==> config.mk <==
export PLATFORM = asap7
export DESIGN_NAME = measure_sequencer
export DESIGN_NICKNAME = d
export VERILOG_FILES = /design/src/rtl/measure_pkg.sv /design/src/rtl/measure_sequencer_timer.sv /design/src/rtl/measure_sequencer.sv
export SDC_FILE = /design/constraint.sdc
export NUM_CORES = 1
export LEC_CHECK = 0
export ABC_AREA = 1
export ABC_CLOCK_PERIOD_IN_PS = 488
export BUFFER_PORTS_ARGS = -buffer_cell BUFx2_ASAP7_75t_R
export CAP_MARGIN = 20
export CORE_MARGIN = 1
export CORE_UTILIZATION = 44
export CORNER = WC
export CTS_CLUSTER_SIZE = 12
export DETAILED_ROUTE_END_ITERATION = 10
export GPL_TIMING_DRIVEN = 0
export PLACE_DENSITY_LB_ADDON = 0.15
export SLEW_MARGIN = 10
export SYNTH_ARGS = -nofsm -noshare
export SYNTH_HDL_FRONTEND = slang
export SYNTH_SLANG_ARGS = --single-unit
==> constraint.sdc <==
# times in ps, capacitances in fF
create_clock -name clk -period 488 [get_ports clk]
set_input_delay 73.2 -clock clk [delete_from_list [all_inputs] [get_ports clk]]
set_output_delay 73.2 -clock clk [all_outputs]
set_load 1 [all_outputs]
==> src/rtl/measure_pkg.sv <==
// Shared definitions for the measurement sequencer: state codes, chip-select,
// mux and range encodings, and the output tag layout.
package measure_pkg;

    typedef logic [4:0] state_t;

    localparam state_t S_IDLE        = 5'd0;
    localparam state_t S_RANGE_SETUP = 5'd1;
    localparam state_t S_SET_REG     = 5'd2;
    localparam state_t S_WAIT_REG    = 5'd3;
    localparam state_t S_GEN_ON      = 5'd4;
    localparam state_t S_SET_MUX     = 5'd5;
    localparam state_t S_SETTLE      = 5'd6;
    localparam state_t S_ADC_START   = 5'd7;
    localparam state_t S_ADC_WAIT    = 5'd8;
    localparam state_t S_RANGE_EVAL  = 5'd9;
    localparam state_t S_PUSH1       = 5'd10;
    localparam state_t S_PUSH2       = 5'd11;
    localparam state_t S_NEXT_PHASE  = 5'd12;
    localparam state_t S_GEN_OFF     = 5'd13;
    localparam state_t S_MUX_OFF     = 5'd14;
    localparam state_t S_NEXT_MODE   = 5'd15;
    localparam state_t S_DONE        = 5'd16;

    localparam logic [1:0] CS_NONE = 2'b11;
    localparam logic [1:0] CS_REG  = 2'b10;
    localparam logic [1:0] CS_DAC  = 2'b01;

    localparam logic [2:0] MUX_NONE    = 3'b000;
    localparam logic [2:0] MUX_MN_NM   = 3'b001;
    localparam logic [2:0] MUX_CURRENT = 3'b010;

    localparam logic [2:0] DIAP_5V  = 3'b001;
    localparam logic [2:0] DIAP_10V = 3'b010;
    localparam logic [2:0] DIAP_20V = 3'b100;

    localparam int unsigned TAG_WORD_BIT  = 0;
    localparam int unsigned TAG_PHASE_LSB = 1;
    localparam int unsigned TAG_MODE_LSB  = 3;

    function automatic logic [5:0] make_tag(input logic [2:0] mode,
                                            input logic [1:0] phase,
                                            input logic       word);
        logic [5:0] t;
        t = '0;
        t[TAG_MODE_LSB +: 3]  = mode;
        t[TAG_PHASE_LSB +: 2] = phase;
        t[TAG_WORD_BIT]       = word;
        return t;
    endfunction

endpackage

==> src/rtl/measure_sequencer_timer.sv <==
// seq_timer: loadable down-counter ticking either on generator periods or on
// every clock; expired flags a tick that arrives with the count already at zero.
module seq_timer #(
    parameter int unsigned WIDTH = 17
) (
    input  logic             clk,
    input  logic             rst,
    input  logic             load,
    input  logic             period_mode,
    input  logic [WIDTH-1:0] load_value,
    input  logic             gen_new_period,
    output logic             expired
);

    logic [WIDTH-1:0] count;
    logic             period_r;
    logic             tick;

    assign tick    = period_r ? gen_new_period : 1'b1;
    assign expired = tick && (count == '0);

    always_ff @(posedge clk) begin
        if (!rst) begin
            count    <= '0;
            period_r <= 1'b0;
        end else if (load) begin
            count    <= load_value;
            period_r <= period_mode;
        end else if (tick && (count != '0)) begin
            count <= count - WIDTH'(1);
        end
    end

endmodule

==> src/rtl/measure_sequencer.sv <==
// Multi-mode measurement sequencer: an auto-range pass, then every enabled mode
// over NUM_PHASES mux phases, streaming tagged ADC words through valid/ready.
module measure_sequencer
    import measure_pkg::*;
#(
    parameter int unsigned               DATA_WIDTH     = 24,
    parameter int unsigned               NUM_MODES      = 5,
    parameter int unsigned               NUM_PHASES     = 2,
    parameter int unsigned               KEY_WIDTH      = 5,
    parameter logic [3*NUM_PHASES-1:0]   PHASE_MUX      = {MUX_MN_NM, MUX_CURRENT},
    parameter int unsigned               SETTLE_PERIODS = 2,
    parameter logic [DATA_WIDTH-1:0]     TH_5V          = DATA_WIDTH'(24'h200000),
    parameter logic [DATA_WIDTH-1:0]     TH_10V         = DATA_WIDTH'(24'h400000),
    parameter int unsigned               TIMEOUT_CYCLES = 65535
) (
    input  logic                              clk,
    input  logic                              rst,
    input  logic                              enable,
    input  logic                              abort,
    input  logic [NUM_MODES-1:0]              mode_mask,
    input  logic [(NUM_MODES+1)*KEY_WIDTH-1:0] mode_keys,
    output logic [1:0]                        cs_dac_reg,
    output logic                              reg_start,
    output logic [7:0]                        reg_data,
    input  logic                              reg_done,
    output logic                              gen_enable,
    input  logic                              gen_new_period,
    output logic [2:0]                        mux_chn,
    output logic                              adc_start,
    output logic                              adc_read_diapason,
    input  logic                              adc_done,
    input  logic [DATA_WIDTH-1:0]             adc_data_1,
    input  logic [DATA_WIDTH-1:0]             adc_data_2,
    output logic [DATA_WIDTH-1:0]             out_data,
    output logic [5:0]                        out_tag,
    output logic                              out_valid,
    input  logic                              out_ready,
    output logic [2:0]                        diap,
    output logic                              busy,
    output logic                              cycle_done,
    output logic                              error
);

    localparam int unsigned TW = $clog2(TIMEOUT_CYCLES + SETTLE_PERIODS + 1) + 1;
    localparam logic [TW-1:0] TIMEOUT_LOAD = TW'(TIMEOUT_CYCLES - 1);
    localparam logic [TW-1:0] SETTLE_LOAD  = TW'(SETTLE_PERIODS);

    state_t                  state;
    logic [2:0]              mode;
    logic [1:0]              phase;
    logic                    stop;
    logic [DATA_WIDTH-1:0]   d1;
    logic [DATA_WIDTH-1:0]   d2;

    logic                    tmr_load;
    logic                    tmr_period;
    logic [TW-1:0]           tmr_value;
    logic                    tmr_expired;
    logic [KEY_WIDTH-1:0]    cur_key;
    logic [2:0]              phase_code;
    logic                    next_found;
    logic [2:0]              next_mode;

    seq_timer #(.WIDTH(TW)) u_timer (
        .clk            (clk),
        .rst            (rst),
        .load           (tmr_load),
        .period_mode    (tmr_period),
        .load_value     (tmr_value),
        .gen_new_period (gen_new_period),
        .expired        (tmr_expired)
    );

    // One timer serves both the settle wait (period ticks) and the timeouts (clock ticks).
    always_comb begin
        tmr_load   = 1'b0;
        tmr_period = 1'b0;
        tmr_value  = TIMEOUT_LOAD;
        case (state)
            S_SET_REG, S_ADC_START: tmr_load = 1'b1;
            S_SET_MUX: begin
                tmr_load   = 1'b1;
                tmr_period = 1'b1;
                tmr_value  = SETTLE_LOAD;
            end
            default: ;
        endcase
    end

    always_comb begin
        cur_key    = mode_keys[32'(mode) * KEY_WIDTH +: KEY_WIDTH];
        phase_code = PHASE_MUX[32'(phase) * 3 +: 3];
        next_found = 1'b0;
        next_mode  = '0;
        for (int unsigned m = 1; m <= NUM_MODES; m++) begin
            if (!next_found && (m > 32'(mode)) && mode_mask[m-1]) begin
                next_found = 1'b1;
                next_mode  = 3'(m);
            end
        end
    end

    always_ff @(posedge clk) begin
        if (!rst) begin
            state             <= S_IDLE;
            mode              <= '0;
            phase             <= '0;
            stop              <= 1'b0;
            d1                <= '0;
            d2                <= '0;
            cs_dac_reg        <= CS_NONE;
            reg_start         <= 1'b0;
            reg_data          <= '0;
            gen_enable        <= 1'b0;
            mux_chn           <= MUX_NONE;
            adc_start         <= 1'b0;
            adc_read_diapason <= 1'b0;
            out_data          <= '0;
            out_tag           <= '0;
            out_valid         <= 1'b0;
            diap              <= DIAP_20V;
            busy              <= 1'b0;
            cycle_done        <= 1'b0;
            error             <= 1'b0;
        end else begin
            reg_start  <= 1'b0;
            adc_start  <= 1'b0;
            cycle_done <= 1'b0;
            if (abort && (state != S_IDLE)) begin
                out_valid         <= 1'b0;
                adc_read_diapason <= 1'b0;
                stop              <= 1'b1;
                state             <= S_GEN_OFF;
            end else begin
                case (state)
                    S_IDLE: if (enable) begin
                        busy  <= 1'b1;
                        mode  <= '0;
                        phase <= '0;
                        diap  <= DIAP_20V;
                        error <= 1'b0;
                        stop  <= 1'b0;
                        state <= S_RANGE_SETUP;
                    end
                    S_RANGE_SETUP: state <= S_SET_REG;
                    S_SET_REG: begin
                        cs_dac_reg <= CS_REG;
                        reg_data   <= 8'({diap, cur_key});
                        reg_start  <= 1'b1;
                        state      <= S_WAIT_REG;
                    end
                    S_WAIT_REG: begin
                        if (reg_done) begin
                            state <= S_GEN_ON;
                        end else if (tmr_expired) begin
                            error <= 1'b1;
                            stop  <= 1'b1;
                            state <= S_GEN_OFF;
                        end
                    end
                    S_GEN_ON: begin
                        gen_enable <= 1'b1;
                        cs_dac_reg <= CS_DAC;
                        state      <= S_SET_MUX;
                    end
                    S_SET_MUX: begin
                        mux_chn <= phase_code;
                        state   <= S_SETTLE;
                    end
                    S_SETTLE: if (tmr_expired) state <= S_ADC_START;
                    S_ADC_START: begin
                        adc_start         <= 1'b1;
                        adc_read_diapason <= (mode == '0);
                        state             <= S_ADC_WAIT;
                    end
                    S_ADC_WAIT: begin
                        if (adc_done) begin
                            d1                <= adc_data_1;
                            d2                <= adc_data_2;
                            adc_read_diapason <= 1'b0;
                            if (mode == '0) begin
                                state <= S_RANGE_EVAL;
                            end else begin
                                out_data  <= adc_data_1;
                                out_tag   <= make_tag(mode, phase, 1'b0);
                                out_valid <= 1'b1;
                                state     <= S_PUSH1;
                            end
                        end else if (tmr_expired) begin
                            adc_read_diapason <= 1'b0;
                            error             <= 1'b1;
                            stop              <= 1'b1;
                            state             <= S_GEN_OFF;
                        end
                    end
                    S_RANGE_EVAL: begin
                        if (d1 < TH_5V)       diap <= DIAP_5V;
                        else if (d1 < TH_10V) diap <= DIAP_10V;
                        else                  diap <= DIAP_20V;
                        state <= S_GEN_OFF;
                    end
                    // Word 1 is loaded on the word-0 handshake so both words go out back-to-back.
                    S_PUSH1: if (out_ready) begin
                        out_data <= d2;
                        out_tag  <= make_tag(mode, phase, 1'b1);
                        state    <= S_PUSH2;
                    end
                    S_PUSH2: if (out_ready) begin
                        out_valid <= 1'b0;
                        state     <= S_NEXT_PHASE;
                    end
                    S_NEXT_PHASE: begin
                        if (32'(phase) < NUM_PHASES - 1) begin
                            phase <= phase + 2'd1;
                            state <= S_SET_MUX;
                        end else begin
                            state <= S_GEN_OFF;
                        end
                    end
                    S_GEN_OFF: begin
                        gen_enable <= 1'b0;
                        cs_dac_reg <= CS_NONE;
                        state      <= S_MUX_OFF;
                    end
                    S_MUX_OFF: begin
                        mux_chn <= MUX_NONE;
                        state   <= stop ? S_DONE : S_NEXT_MODE;
                    end
                    S_NEXT_MODE: begin
                        if (next_found) begin
                            mode  <= next_mode;
                            phase <= '0;
                            state <= S_SET_REG;
                        end else begin
                            state <= S_DONE;
                        end
                    end
                    S_DONE: begin
                        cycle_done <= 1'b1;
                        busy       <= 1'b0;
                        state      <= S_IDLE;
                    end
                    default: state <= S_IDLE;
                endcase
            end
        end
    end

endmodule
==> reports/results.txt <==
Area leader, netlist: DFFHQNx1
M2 wire length: 916 um
Most frequent cells in the layout: 200 x BUFx2, 110 x DFFHQNx1, 93 x INVx1, 77 x NAND2x1, 74 x NOR2x1
Max_cap viols: 0
Clk sinks: 110
Die H: 16.8 um
Mapped Avg Cell Area: 0.123 sq um
FFs w/ async S/R, synth: 0
H-tree levels: 3
Worst r2r dst: mode[1]
Drt total wl: 2.15 mm
Top Ports: 145
Final setup vio count: 0
Power Dens Cells: 7620 mW/mm^2
Post-Syn Area: 96.8 sq um
Critical register-to-register path startpoint: state[4]
Port buffer count: 141
Final net count: 1070
Hpwl dp: 1.66 mm
Row cnt: 54
Maximum vdd ir drop: 2.03 mV
GR Overflow Total: 0
Worst Path Required: 572 ps
Vias in the first global route: 6596
GRT Util Overall: 0.0926
Fill cells: 1244
Syn Inst Count: 790
Commonest non-fill, non-tap cell in the layout: BUFx2
Post-synthesis cell type count: 37
Synthesized Nets: 881
Flop pwr share: 0.338
Outcome: finished clean
GP Congestion: 0.556
Main synth FF type: DFFHQNx1
Die W: 16.8 um
Share of post-route cells with drive strength above 1: 0.418
Final period util: 0.975
First-pass GRT wire length: 3.35 mm
M3 WL post-DR: 971 um
P_leak: 1590 nW
Clock slew at the register clock pins of the worst setup and hold paths: 51 ps
CP max FO: 6
Router iterations before antenna repair: 4
Max-slew violations: 0
P_sw: 0.367 mW
Die area: 283 sq um
Sum Neg Setup Slack: 0 ps
R2R setup slack: 12 ps
Seq/Total Area, Yosys: 0.331
Clock skew: 8.02 ps
Sw Share: 0.416
Antenna Nets Post-Route: 0
WP data arrival: 560 ps
Synth warn: 1
Max layer used: M5
Internal power: 0.514 mW
RSZ-0062 raised after global routing: yes
Layout area overhead: 19.8%
Max clock buf depth: 2
Tmin final: 476 ps
Hold_ws: 9.68 ps
Largest net degree at the start of global routing: 21
Via-to-Cell Ratio: 6.64
CP startpoint kind: register
Finished Layout Cells: 1092
Hold Path Sink: stop
HP Start: enable
Via count: 7249
Setup crit end kind: register
Total CTS buffers: 9
Synth area leaders: DFFHQNx1 33%, AOI21x1 8.1%, NAND2x1 7.2%
Cells after DPL: 1039
Hold Path Stages: 3
Drc violations: 0
Register-to-Register Path Depth: 10
Min-Delay Path Class: input pin to register
Initial Utilization: 0.449
Rel. slew slack: 0.621
Final Hold Vio Count: 0
Crit path kind: register to register
Slew @ Worst Pin: 121 ps
Top flop regs: d2: 24 flops, out_data: 24 flops, u_timer.count: 18 flops
Number of DRC markers in iteration 0: 53
Yosys reg bits: 110
Fmax: 2100 MHz
Core area: 216 sq um
CTS root buffer: BUFx4
WL M4: 172 um
Clock share of power: 0.134
TritonCTS clock tree: done
Gate power share: 0.528
WL/cell: 1.97 um
Share of the synthesized area in the top cell type: 0.331
Clock latency on the worst-skew pair: 102 ps
Antenna cell count: 0
per-stage QoR:
step | utilization | cell area, sq um | setup WS (ps) | total power [mW]
6_report | 0.538 | 116 | 12.1 | 0.883
5_1_grt | 0.538 | 116 | -1.57 | 0.918
4_1_cts | 0.529 | 114 | 0.155 | 0.867
3_5_place_dp | 0.511 | 110 | -35.7 | 0.740
3_3_place_gp | 0.511 | 110 | -41.8 | 0.739
2_1_floorplan | - | 96.8 | 16.3 | 0.679
what timing repair did:
| item | 4_1_cts | 5_1_grt |
|---|---|---|
| setup buffers | 17 | 20 |
| pin swaps | 4 | 6 |
| resized for setup | 3 | 8 |
| hold buffers | 0 | 0 |
| hold endpoints to repair | 0 | 0 |
| endpoints found under the setup margin | 77 | 70 |
synth_stat cells, types with 2 or more instances:
master      n
OAI22x1     3
XNOR2x2     2
BUFx12f     4
AND4x1      3
INVx2       6
AOI21x1    67
NAND3x1     5
INVx5       2
INVx1      93
AOI211x1    7
BUFx3      26
BUFx5       3
NOR2x2      6
DFFHQNx1  110
XOR2x2      6
OA211x2    29
AO21x1     45
NAND2x2    10
OR3x1      14
BUFx2      26
BUFx6f      6
NAND2x1    80
AND3x1     16
OA21x2     64
AND2x2     13
OAI21x1    55
NOR2x1     78
OR2x2       2
worst max path at each step:
stage | slack (ps) | end | cells past startpoint | from
3_5_place_dp | -36 | diap[1] | 10 | state[4]
2_1_floorplan | 16 | d2[2] | 8 | state[0]
5_1_grt | -2 | mode[1] | 10 | state[0]
4_1_cts | 0.2 | d2[1] | 8 | state[4]
6_report | 12 | mode[1] | 10 | state[4]
3_3_place_gp | -42 | diap[1] | 10 | state[4]
critical path: stages (launching register included):
cell      delay [ps]
DFFHQNx1         113
BUFx2             45
BUFx2             32
NAND2x1           38
NOR2x2            37
NAND2x2           30
INVx1             30
AND2x2            53
NOR2x1            37
NAND2x1           21
AOI21x1           20
power groups by stage:
stage	sequential, mW	clock [mW]	combinational, mW
2_1_floorplan	0.308	0	0.371
3_3_place_gp	0.311	0	0.428
3_5_place_dp	0.311	0	0.430
4_1_cts	0.299	0.121	0.447
5_1_grt	0.301	0.127	0.491
6_report	0.298	0.118	0.467
layout make-up:
cell class	instances	area (sq um)	area share
buffer	66	6.60	0.0570
clock buffer	10	1.04	0.00893
clock inverter	6	1.30	0.0112
inverter	102	4.72	0.0407
multi-input combinational	511	53.9	0.465
sequential	110	32.1	0.277
tap	108	3.15	0.0272
tie	1	0.0437	0.000377
timing repair buffer	178	13.1	0.113
logic make-up after synthesis:
| logic type | synth area share |
|---|---|
| other | 0.000452 |
| AND/OR/NAND/NOR | 0.228 |
| AO/OA/AOI/OAI | 0.311 |
| XOR/XNOR | 0.0133 |
| flip-flops | 0.331 |
| buffers and inverters | 0.116 |
metal layers:
| layer | up-vias | global-route usage |
|---|---|---|
| M7 | - | 0 |
| M6 | 0 | 0 |
| M5 | 0 | 0.0333 |
| M4 | 85 | 0.0217 |
| M3 | 340 | 0.171 |
| M2 | 3886 | 0.227 |
| M1 | 2938 | - |
(Power assumes the default switching activity.)
